<file path="config.mk">
export PLATFORM = ihp-sg13g2
export DESIGN_NAME = mem_access_ctrl
export DESIGN_NICKNAME = d
export VERILOG_FILES = /design/src/rtl/mem_access_ctrl.sv
export SDC_FILE = /design/constraint.sdc
export NUM_CORES = 1
export LEC_CHECK = 0
export ABC_AREA = 1
export BUFFER_PORTS_ARGS = -buffer_cell sg13g2_buf_4
export CORE_MARGIN = 24
export CORE_UTILIZATION = 34
export CTS_BUF_LIST = sg13g2_buf_16
export DETAILED_ROUTE_END_ITERATION = 10
export PLACE_DENSITY_LB_ADDON = 0.08
export REMOVE_ABC_BUFFERS = 1
export SLEW_MARGIN = 30
export SYNTH_ARGS = -nofsm -noshare
export SYNTH_HDL_FRONTEND = slang
export SYNTH_SLANG_ARGS = --single-unit
</file>
<file path="constraint.sdc">
create_clock -name clk -period 0.9 [get_ports clk]
set_input_delay 0.135 -clock clk [delete_from_list [all_inputs] [get_ports clk]]
set_output_delay 0.135 -clock clk [all_outputs]
set_load 0.02 [all_outputs]
</file>
<file path="src/rtl/mem_access_ctrl.sv">
// -----------------------------------------------------------------------------
// mem_access_ctrl
//   Sequences the single shared memory port of the multicycle datapath.
//   It arbitrates between instruction fetch, data load/store and
//   exception-vector read. It then holds the address-mux select for the memory
//   latency and pulses a done for the requester that owns the access.
//   All outputs are registered.
//
// Parameters
//   MEM_LAT       memory cycles from address valid to read data valid (1..15)
//   FETCH_STARVE  max consecutive data grants while fetch_req is pending (1..15)
//
// Ports
//   clk         in   rising-edge clock
//   reset_n     in   synchronous reset, active low
//   fetch_req   in   fetch request (address = PC)
//   data_req    in   load/store request
//   data_we     in   1 = store, 0 = load; sampled at grant
//   data_src    in   data address source, sampled at grant:
//                    00 ALUOut, 01 Reg_A, 10 Reg_B, 11 RES
//   exc_req     in   exception-vector read (address = Excpt)
//   iord_sel    out  address mux select:
//                    000 PC, 001 RES, 010 ALUOut, 011 Excpt, 100 Reg_A, 101 Reg_B
//   mem_wr      out  memory write strobe, first ACCESS cycle of a store only
//   busy        out  high in ACCESS and DONE
//   fetch_done  out  one-cycle pulse, fetch access complete
//   data_done   out  one-cycle pulse, data access complete
//   exc_done    out  one-cycle pulse, exception read complete
// -----------------------------------------------------------------------------
module mem_access_ctrl #(
  parameter int MEM_LAT      = 2,
  parameter int FETCH_STARVE = 4
) (
  input  logic       clk,
  input  logic       reset_n,
  input  logic       fetch_req,
  input  logic       data_req,
  input  logic       data_we,
  input  logic [1:0] data_src,
  input  logic       exc_req,
  output logic [2:0] iord_sel,
  output logic       mem_wr,
  output logic       busy,
  output logic       fetch_done,
  output logic       data_done,
  output logic       exc_done
);

  typedef enum logic [1:0] {S_IDLE, S_ACCESS, S_DONE} state_e;
  typedef enum logic [1:0] {OWN_FETCH, OWN_DATA, OWN_EXC} owner_e;

  localparam logic [2:0] SEL_PC    = 3'b000;
  localparam logic [2:0] SEL_RES   = 3'b001;
  localparam logic [2:0] SEL_ALU   = 3'b010;
  localparam logic [2:0] SEL_EXC   = 3'b011;
  localparam logic [2:0] SEL_REG_A = 3'b100;
  localparam logic [2:0] SEL_REG_B = 3'b101;

  localparam logic [3:0] LAT_INIT   = 4'(MEM_LAT - 1);
  localparam logic [3:0] STARVE_MAX = 4'(FETCH_STARVE);

  function automatic logic [2:0] src_to_sel(input logic [1:0] src);
    case (src)
      2'b00:   return SEL_ALU;
      2'b01:   return SEL_REG_A;
      2'b10:   return SEL_REG_B;
      default: return SEL_RES;
    endcase
  endfunction

  state_e     state_q, state_d;
  owner_e     owner_q, owner_d;
  logic [3:0] lat_cnt_q, lat_cnt_d;
  logic [3:0] starve_cnt_q, starve_cnt_d;
  logic [2:0] iord_sel_q, iord_sel_d;
  logic       mem_wr_q, mem_wr_d;
  logic       busy_q, busy_d;
  logic       fetch_done_q, fetch_done_d;
  logic       data_done_q, data_done_d;
  logic       exc_done_q, exc_done_d;

  // Fetch overrides data once data has won FETCH_STARVE times in a row
  // while fetch was waiting.
  logic fetch_forced;
  assign fetch_forced = fetch_req && (starve_cnt_q == STARVE_MAX);

  // Every _d computed here is the registered output value for the NEXT cycle.
  // data_we and data_src are captured at grant as mem_wr_q and iord_sel_q, so
  // later changes on those inputs have no effect on the running access.
  always_comb begin
    // NOTE: every signal gets a default before the case so no path can leave
    // one unassigned and infer a latch.
    state_d      = state_q;
    owner_d      = owner_q;
    lat_cnt_d    = lat_cnt_q;
    starve_cnt_d = starve_cnt_q;
    iord_sel_d   = iord_sel_q;
    mem_wr_d     = 1'b0;
    busy_d       = busy_q;
    fetch_done_d = 1'b0;
    data_done_d  = 1'b0;
    exc_done_d   = 1'b0;

    case (state_q)
      S_IDLE: begin
        iord_sel_d = SEL_PC;
        busy_d     = 1'b0;
        if (exc_req || data_req || fetch_req) begin
          state_d   = S_ACCESS;
          busy_d    = 1'b1;
          lat_cnt_d = LAT_INIT;
          if (exc_req) begin
            owner_d    = OWN_EXC;
            iord_sel_d = SEL_EXC;
          end else if (data_req && !fetch_forced) begin
            owner_d    = OWN_DATA;
            iord_sel_d = src_to_sel(data_src);
            mem_wr_d   = data_we;
            if (fetch_req && (starve_cnt_q < STARVE_MAX)) begin
              starve_cnt_d = starve_cnt_q + 4'd1;
            end
          end else begin
            // Only fetch can be left here: no exc, and data either absent or
            // overridden by a starving fetch.
            owner_d      = OWN_FETCH;
            iord_sel_d   = SEL_PC;
            starve_cnt_d = 4'd0;
          end
        end
      end

      S_ACCESS: begin
        if (lat_cnt_q == 4'd0) begin
          state_d      = S_DONE;
          fetch_done_d = (owner_q == OWN_FETCH);
          data_done_d  = (owner_q == OWN_DATA);
          exc_done_d   = (owner_q == OWN_EXC);
        end else begin
          lat_cnt_d = lat_cnt_q - 4'd1;
        end
      end

      S_DONE: begin
        state_d    = S_IDLE;
        busy_d     = 1'b0;
        iord_sel_d = SEL_PC;
      end

      default: begin
        state_d    = S_IDLE;
        busy_d     = 1'b0;
        iord_sel_d = SEL_PC;
      end
    endcase
  end

  // NOTE: sequential state uses non-blocking assignments so all registers
  // update together from the values sampled at the same edge.
  always_ff @(posedge clk) begin
    if (!reset_n) begin
      state_q      <= S_IDLE;
      owner_q      <= OWN_FETCH;
      lat_cnt_q    <= 4'd0;
      starve_cnt_q <= 4'd0;
      iord_sel_q   <= SEL_PC;
      mem_wr_q     <= 1'b0;
      busy_q       <= 1'b0;
      fetch_done_q <= 1'b0;
      data_done_q  <= 1'b0;
      exc_done_q   <= 1'b0;
    end else begin
      state_q      <= state_d;
      owner_q      <= owner_d;
      lat_cnt_q    <= lat_cnt_d;
      starve_cnt_q <= starve_cnt_d;
      iord_sel_q   <= iord_sel_d;
      mem_wr_q     <= mem_wr_d;
      busy_q       <= busy_d;
      fetch_done_q <= fetch_done_d;
      data_done_q  <= data_done_d;
      exc_done_q   <= exc_done_d;
    end
  end

  assign iord_sel   = iord_sel_q;
  assign mem_wr     = mem_wr_q;
  assign busy       = busy_q;
  assign fetch_done = fetch_done_q;
  assign data_done  = data_done_q;
  assign exc_done   = exc_done_q;

endmodule

</file>
==> flow_summary.json, run 1 <==
{
  "outcome": "completed",
  "final_nets": 182,
  "die_y_microns": 121.0,
  "fanout_violations": 0,
  "core_area_sq_um": 4964,
  "p_total_mw": 2.823,
  "rsz0062_at_grt": "yes",
  "setup_slack_ns": 0.04502,
  "drtAntennaViolNets": 0,
  "ctsHoldBuffers": 0,
  "clkLatencyLatePin_ns": 0.13,
  "cp.depth": 7,
  "clkSinkCount": 20,
  "worst_slew_pin_slew_ns": 0.1414,
  "cts_tree": "built",
  "fin_skew_ns": 0.0005145,
  "crit_type": "reg2reg",
  "syn_to_final_growth_pct": 40.54,
  "grt_max_degree": 7,
  "worstPathMaxFanout": 4,
  "endpoint_kind": "flop",
  "vdd_drop_max_mv": 19.07,
  "period_needed_ns": 0.8550,
  "worstReg2RegEnd": "starve_cnt_q[1]",
  "required_ns": 0.92,
  "hold_violations": 0,
  "wl_microns": 3002,
  "synth_top_area_share_pct": 54.05,
  "place_area_sq_um": 2234,
  "rr_worst_depth": 7,
  "well_tap_count": 0,
  "routabilityCongestion": 0.4656,
  "slew_viol_final": 0,
  "slowest_stage": "dfrbpq_2",
  "pre_cts_ws_ns": 0.007741,
  "port_buffers": 15,
  "path_buf_inv": 1,
  "antenna_cells": 0,
  "yosys.area.top_type": "dfrbpq_1",
  "yosysMostFrequentCell": "dfrbpq_1",
  "grt_pass1_vias": 847,
  "utilization_pct": 51.32,
  "grt_pass1_wl_microns": 4701,
  "h-tree-depth": 2,
  "layout_worst_path_cycle_share_pct": 95.00,
  "startpoint_type": "flop",
  "p_per_area_nw_per_um2": 1108,
  "dr.pass1.iters": 3,
  "layout-drive-gt1-share_pct": 30.81,
  "io_pins": 16,
  "clkTransAtPathRegs_ns": 0.02,
  "place_inst": 160,
  "hold_path.startpoint": "data_we",
  "die_x_microns": 121.0,
  "post-route-drc-count": 0,
  "synth-seq-cells": 20,
  "overflow": 0,
  "slew_headroom_pct": 94.36,
  "critPathMaxStageDelay_ns": 0.19,
  "timing.rr.start": "starve_cnt_q[1]",
  "cts_buffers": 5,
  "crit_path_frequent_cell": "nand3_1",
  "clock.fmax_ghz": 1.170,
  "post_drt_wl_per_cell_microns": 17.45,
  "syn_avg_cell_area_sq_um": 15.49,
  "cp_cell_sequence": "nor2_2, nand3_1, nand3_1, buf_2, nand3_1, nand2_1, nor2_1",
  "fillers": 300,
  "maxCapViolCount": 0,
  "yosys-top-cells-count": "dfrbpq_1, nand2_1, inv_1, nor2_2, nor2_1",
  "ys.flop_type": "dfrbpq_1",
  "vias": 817,
  "hpwlAfterDp_microns": 2331,
  "vias_per_cell": 4.750,
  "ff2ff_setup_slack_ns": 0.05,
  "root_buffer": "buf_16",
  "final_cells": 172,
  "crit_arrival_ns": 0.87,
  "synthesis.area_sq_um": 1813,
  "drt_iter0_markers": 11,
  "syn_inst": 117,
  "p_leak_nw": 165.5,
  "synth_cell_types": 20,
  "grt_usage_pct": 3.019,
  "worstHoldPathType": "in2reg",
  "min_to": "mem_wr",
  "final_area_sq_um": 2547,
  "dieArea_sq_um": 14640,
  "cts_buffer_depth": 2,
  "setup_viol": 0,
  "rows": 18,
  "cpLargestDelayFamily": "simple AND/OR/NAND/NOR gates",
  "start_util_pct": 36.51,
  "antenna_found_initial": 0,
  "synth-seq-area-share_pct": 54.05,
  "hold_path_depth": 2,
  "yosysWarnings": 1,
  "synth_area_leaders": "dfrbpq_1, nand2_1, nor2_2"
}
==> worst register-to-register path, stage by stage, from the launching register on <==
cell	delay (ns)
dfrbpq_2	0.19
nor2_2	0.06
nand3_1	0.12
nand3_1	0.11
buf_2	0.11
nand3_1	0.07
nand2_1	0.04
nor2_1	0.03
==> placed cells by master (no fill, tap or decap), drive strengths merged, types with 2 or more instances in the layout <==
cell     n
nand3    7
buf     36
nor2    19
o21ai    7
inv     19
a21oi    8
nand2   20
tiehi   20
nand2b   4
nor3     7
and3     2
dfrbpq  20
==> metal layers <==
metal / share of wire (%) / vias to the layer above / global-route usage [%] / wire length, microns
Metal4: 0.77 / 0 / 0 / 23
Metal1: - / 477 / - / -
Metal5: 0 / - / 0 / 0
Metal2: 55 / 336 / 7.280 / 1656
Metal3: 44 / 4 / 5.047 / 1322
==> report_power, final <==
group	switching (mW)	internal [mW]
combinational	0.221	0.161
sequential	0.0339	1.32
clock	0.282	0.807
==> cell type report <==
cell class	instances	area [sq um]	area share [%]
Clock buffer	5	226.8	8.903
Timing Repair Buffer	31	335.7	13.18
Sequential cell	20	988.8	38.82
Tie cell	20	145.2	5.698
Multi-Input combinational cell	77	738.5	28.99
Inverter	19	112.5	4.416
==> what timing repair did <==
action | in CTS | in global routing
endpoints found under the setup margin | 0 | 15
hold endpoints to repair | 0 | 0
setup buffers | 0 | 7
resized for setup | 0 | 12
==> cells by family after synthesis <==
family | share of synthesized area, %
and+or+nand+nor | 30.73
DFF | 54.05
buffers and inverters | 6.206
AOI/OAI and AO/OA | 7.808
xor gates and xnor gates | 0.8008
other | 0.4004
==> stage by stage <==
stage          setup TNS (ns)  hold WS, ns
6_report                    0       0.1553
5_1_grt               -0.1013       0.1546
4_1_cts                     0       0.1474
3_5_place_dp                0       0.2782
3_3_place_gp                0       0.2720
2_1_floorplan               0       0.2147
==> sequential cells by signal (all words and copies together) (netlist names) <==
register / cells
starve_cnt_q: 4
mem_wr: 1
busy: 1
owner_q: 2
data_done: 1
lat_cnt_q: 4
iord_sel: 3
exc_done: 1
fetch_done: 1
state_q: 2
==> worst max path at each step <==
stage	slack (ns)	start	to
2_1_floorplan	0.07	state_q[1]	starve_cnt_q[2]
3_3_place_gp	0.02	fetch_req	starve_cnt_q[2]
3_5_place_dp	0.008	starve_cnt_q[1]	starve_cnt_q[0]
4_1_cts	0.0004	starve_cnt_q[1]	starve_cnt_q[2]
5_1_grt	-0.03	starve_cnt_q[1]	starve_cnt_q[2]
6_report	0.05	starve_cnt_q[1]	starve_cnt_q[1]
Power figures use the tool's default switching activity.
==> run 2, diff against run 1 <==
--- a/config.mk
+++ b/config.mk
@@ -5,12 +5,11 @@
 export SDC_FILE = /design/constraint.sdc
 export NUM_CORES = 1
 export LEC_CHECK = 0
-export ABC_AREA = 1
 export BUFFER_PORTS_ARGS = -buffer_cell sg13g2_buf_4
-export CORE_MARGIN = 24
-export CORE_UTILIZATION = 34
+export CORE_AREA = 24 24 87 90
 export CTS_BUF_LIST = sg13g2_buf_16
 export DETAILED_ROUTE_END_ITERATION = 10
+export DIE_AREA = 0 0 111 114
 export PLACE_DENSITY_LB_ADDON = 0.08
 export REMOVE_ABC_BUFFERS = 1
 export SLEW_MARGIN = 30
==> constraint.sdc (replaced) <==
create_clock -name clk -period 1 [get_ports clk]
set_input_delay 0.15 -clock clk [delete_from_list [all_inputs] [get_ports clk]]
set_output_delay 0.15 -clock clk [all_outputs]
set_load 0.02 [all_outputs]
==> flow_summary.json, run 2 <==
{
  "outcome": "completed",
  "cts_buffers": 5,
  "dieArea_sq_um": 12650,
  "internal_power_mw": 1.962,
  "post_drt_wl_per_cell_microns": 18.45,
  "drtAntennaViolNets": 0,
  "synthesis.area_sq_um": 1687,
  "fillers": 204,
  "p_seq_share_pct": 50.5,
  "clock.fmax_ghz": 1.089,
  "core_area_sq_um": 3803,
  "post-route-drc-count": 0,
  "hold_violations": 0,
  "die_y_microns": 114,
  "yosys.area.top_type": "dfrbpq_1",
  "start_util_pct": 44.37,
  "syn_to_final_growth_pct": 36.24,
  "setup_viol": 0,
  "synth_area_leaders": "dfrbpq_1, a21oi_1, nor2_1",
  "setup_slack_ns": 0.08157,
  "hold_path.startpoint": "data_we",
  "ctsHoldBuffers": 0,
  "utilization_pct": 60.45,
  "h-tree-depth": 2,
  "p_leak_nw": 108.9,
  "clkTransAtPathRegs_ns": 0.02,
  "cp_cell_sequence": "nor2b_2, nand4_1, inv_2, and3_1",
  "power_switching_mw": 0.3604,
  "grt_pass1_wl_microns": 4312,
  "antenna_cells": 0,
  "startpoint_type": "flop",
  "slowest_stage": "dfrbpq_1",
  "yosysWarnings": 1,
  "slew_viol_final": 0,
  "worstHoldPathType": "in2reg",
  "grt_max_degree": 8,
  "endpoint_kind": "flop",
  "pwr-share-clk_pct": 41.3,
  "ys.flop_type": "dfrbpq_1",
  "crit_type": "reg2reg",
  "vdd_drop_max_mv": 18.66,
  "grt_usage_pct": 3.155,
  "wl_microns": 2565,
  "overflow": 0,
  "critPathLaunch": "state_q[0]",
  "required_ns": 1.01,
  "layout-drive-gt1-share_pct": 18.71,
  "well_tap_count": 0,
  "p_per_area_nw_per_um2": 1010,
  "crit_arrival_ns": 0.93,
  "vias_per_cell": 5.209,
  "vias": 724,
  "synth-seq-area-share_pct": 58.07,
  "worstPathMaxFanout": 6,
  "fin_skew_ns": 0.001433,
  "worst_slew_pin_slew_ns": 0.2225,
  "hpwlAfterDp_microns": 2133,
  "routabilityCongestion": 0.5162,
  "fanout_violations": 0,
  "synth-seq-cells": 20,
  "clkSinkCount": 20,
  "yosysMostFrequentCell": "dfrbpq_1",
  "syn_avg_cell_area_sq_um": 17.58,
  "switching_share_pct": 15.52,
  "cts_tree": "built",
  "maxCapViolCount": 0,
  "yosys-top-cells-count": "dfrbpq_1, a21oi_1, nor2_1, nand2_1",
  "pwr-share-comb_pct": 8.1,
  "layout_worst_path_cycle_share_pct": 91.84,
  "clkLatencyLatePin_ns": 0.13,
  "antenna_found_initial": 0,
  "pre_cts_ws_ns": 0.05934,
  "rows": 16,
  "die_x_microns": 111,
  "port_buffers": 15,
  "root_buffer": "buf_16",
  "synth_top_area_share_pct": 58.07,
  "dr.pass1.iters": 4,
  "hold_ws_ns": 0.1679,
  "grt_pass1_vias": 747,
  "critPathMaxStageDelay_ns": 0.23,
  "layout_common_cells": "dfrbpq_1, tiehi, buf_4",
  "period_needed_ns": 0.9184,
  "io_pins": 16,
  "syn_inst": 96,
  "synth_cell_types": 27,
  "final_nets": 149,
  "drt_iter0_markers": 25,
  "timing.rr.start": "state_q[0]",
  "slew_headroom_pct": 91.12,
  "cts_buffer_depth": 2
}
run 2: worst max-delay path, delay by kind of cell, from the launching register on:
family	cells	cell delay, ns
buffers and inverters	1	0.06
DFF	1	0.23
and+or+nand+nor	3	0.51
run 2: timing repair:
item                       in CTS  in global routing
setup buffers                   0                  3
resized for setup               0                  1
setup endpoints to repair       0                  4
run 2: per-layer routing:
layer   vias to the layer above  GRT usage, %  wire (microns)
Metal1                      417             -               -
Metal2                      299         7.983            1434
Metal3                        8         5.030            1108
Metal4                        0             0              22
Metal5                        -             0               0
run 2: cell type report:
class,instances,area (sq um),share of cell area (%)
timing repair buffer,20,255.8,11.13
clock buffer,5,226.8,9.866
tie,20,145.2,6.314
multi-input combinational,68,656.8,28.57
sequential,20,979.8,42.62
inverter,6,34.47,1.500
run 2: cell families after synthesis:
kind of cell / Yosys count / synth area share [%]
and+or+nand+nor: 48 / 27.20
DFF: 20 / 58.07
AOI/OAI and AO/OA: 18 / 9.783
buffers and inverters: 7 / 2.581
xor gates and xnor gates: 1 / 0.8602
muxes: 1 / 1.075
other: 1 / 0.4301
run 2: power groups by stage:
stage / clock network [mW] / registers, mW / logic (mW)
floorplan: 0 / 1.19 / 0.0992
global placement: 0 / 1.18 / 0.183
detailed placement: 0 / 1.18 / 0.184
CTS: 0.975 / 1.17 / 0.185
global route: 1.00 / 1.18 / 0.212
finish: 0.960 / 1.17 / 0.189
run 2: path summary, 6_finish.rpt:
path	cells past startpoint	end	slack (ns)
max reg2reg	4	exc_done	0.08
min reg2reg	1	fetch_done	0.27
max	4	exc_done	0.08
min	3	mem_wr	0.17
run 2: per-stage QoR:
stage | std cells | total power [mW] | setup TNS (ns) | instance area (sq um)
floorplan | 114 | 1.286 | 0 | 1816
global placement | 131 | 1.363 | 0 | 2048
detailed placement | 131 | 1.365 | 0 | 2048
CTS | 136 | 2.334 | 0 | 2275
global route | 139 | 2.393 | -0.01061 | 2299
finish | 139 | 2.322 | 0 | 2299
==> run 3, diff against run 2 <==
--- a/config.mk
+++ b/config.mk
@@ -5,11 +5,11 @@
 export SDC_FILE = /design/constraint.sdc
 export NUM_CORES = 1
 export LEC_CHECK = 0
-export BUFFER_PORTS_ARGS = -buffer_cell sg13g2_buf_4
 export CORE_AREA = 24 24 87 90
 export CTS_BUF_LIST = sg13g2_buf_16
 export DETAILED_ROUTE_END_ITERATION = 10
 export DIE_AREA = 0 0 111 114
+export DONT_BUFFER_PORTS = 1
 export PLACE_DENSITY_LB_ADDON = 0.08
 export REMOVE_ABC_BUFFERS = 1
 export SLEW_MARGIN = 30
==> constraint.sdc (replaced) <==
create_clock -name clk -period 1 [get_ports clk]
set_input_delay 0.05 -clock clk [delete_from_list [all_inputs] [get_ports clk]]
set_output_delay 0.05 -clock clk [all_outputs]
set_load 0.02 [all_outputs]
==> flow_summary.json, run 3 (synthesized netlist as in run 2, its figures left out) <==
{
  "outcome": "completed",
  "wl_metal2_microns": 1356,
  "final_cells": 123,
  "cts_buffer_depth": 2,
  "endpoint_kind": "flop",
  "dr.pass1.iters": 4,
  "worstHoldPathType": "in2reg",
  "die_y_microns": 114,
  "antenna_cells": 0,
  "final_nets": 133,
  "ctsHoldBuffers": 1,
  "place_inst": 117,
  "maxCapViolCount": 0,
  "drtAntennaViolNets": 0,
  "fin_skew_ns": 0.0007351,
  "h-tree-depth": 2,
  "post-route-drc-count": 0,
  "multi_input_area_sq_um": 656.8,
  "grt_pass1_wl_microns": 3981,
  "drt_iter0_markers": 29,
  "final-seq-area_sq_um": 979.8,
  "pre_cts_ws_ns": 0.07749,
  "grt_usage_pct": 2.975,
  "antenna_found_initial": 0,
  "clkTransAtPathRegs_ns": 0.02,
  "start_util_pct": 44.37,
  "slew_viol_final": 0,
  "p_leak_nw": 118.3,
  "hold_ws_ns": 0.01521,
  "wl_microns": 2480,
  "period_needed_ns": 0.9306,
  "layout-drive-gt1-share_pct": 8.130,
  "setup_viol": 0,
  "layout_worst_path_cycle_share_pct": 93.06,
  "clock.fmax_ghz": 1.075,
  "required_ns": 1.00,
  "core_area_sq_um": 3803,
  "routabilityCongestion": 0.5071,
  "p_total_mw": 2.274,
  "hold_violations": 0,
  "layout_common_cells": "dfrbpq_1, tiehi, a21oi_1",
  "wl_metal4_microns": 3,
  "dieArea_sq_um": 12650,
  "grt_max_degree": 10,
  "overflow": 0,
  "setup-tns-final_ns": 0,
  "hpwlAfterDp_microns": 2018,
  "cts_resized": 0,
  "worstPathMaxFanout": 6,
  "fillers": 210,
  "cts_buffers": 5,
  "die_x_microns": 111,
  "vdd_drop_max_mv": 4.584,
  "crit_type": "reg2reg",
  "slew_headroom_pct": 92.06,
  "port_buffers": 0,
  "post_drt_wl_per_cell_microns": 20.16,
  "rows": 16,
  "vias_per_cell": 5.472,
  "grt_pass1_vias": 682,
  "post-cts-setup-buffers": 0,
  "crit_arrival_ns": 0.93,
  "well_tap_count": 0,
  "worst_slew_pin_slew_ns": 0.1992,
  "cts_tree": "built",
  "root_buffer": "buf_16",
  "vias": 673,
  "rsz0062_at_grt": "no",
  "dr_wl_metal3_microns": 1119,
  "syn_to_final_growth_pct": 23.33,
  "setup_slack_ns": 0.06944,
  "clkLatencyLatePin_ns": 0.13,
  "io_pins": 16,
  "fanout_violations": 0,
  "p_per_area_nw_per_um2": 1093,
  "clkSinkCount": 20,
  "startpoint_type": "flop"
}
## run 3: per-layer routing
metal   global-route usage, %  part of all wire, %  vias up
Metal1                      -                    -      389
Metal2                  7.675                   55      282
Metal3                  4.632                   45        2
Metal4                      0                 0.12        0
Metal5                      0                    0        -
## run 3: final timing paths
kind / to / start / cells after the start / slack, ns
max reg2reg: lat_cnt_q[1] / state_q[0] / 5 / 0.07
min: starve_cnt_q[0] / reset_n / 1 / 0.02
min reg2reg: fetch_done / owner_q[0] / 1 / 0.27
max: lat_cnt_q[1] / state_q[0] / 5 / 0.07
## run 3: critical path, stage by stage (launching register included)
cell	delay, ns
dfrbpq_1	0.22
nor2b_2	0.17
buf_1	0.15
and2_1	0.12
o21ai_1	0.06
a21oi_1	0.08
## run 3: layout make-up
class / instances / area share [%]
Timing Repair Buffer: 4 / 1.831
Multi-Input combinational cell: 68 / 31.56
Sequential cell: 20 / 47.08
Clock buffer: 5 / 10.90
Tie cell: 20 / 6.975
Inverter: 6 / 1.656
## run 3: stage by stage
stage / util (%) / cell area, sq um
final: 54.72 / 2081
after global routing: 54.72 / 2081
after CTS: 54.72 / 2081
after detailed placement: 48.33 / 1838
after global placement: 48.33 / 1838
after floorplan: - / 1816
## run 3: where the power goes
group / total (mW) / switching (mW) / internal, mW
combinational: 0.127 / 0.0726 / 0.0541
sequential: 1.19 / 0.0376 / 1.15
clock: 0.961 / 0.235 / 0.726
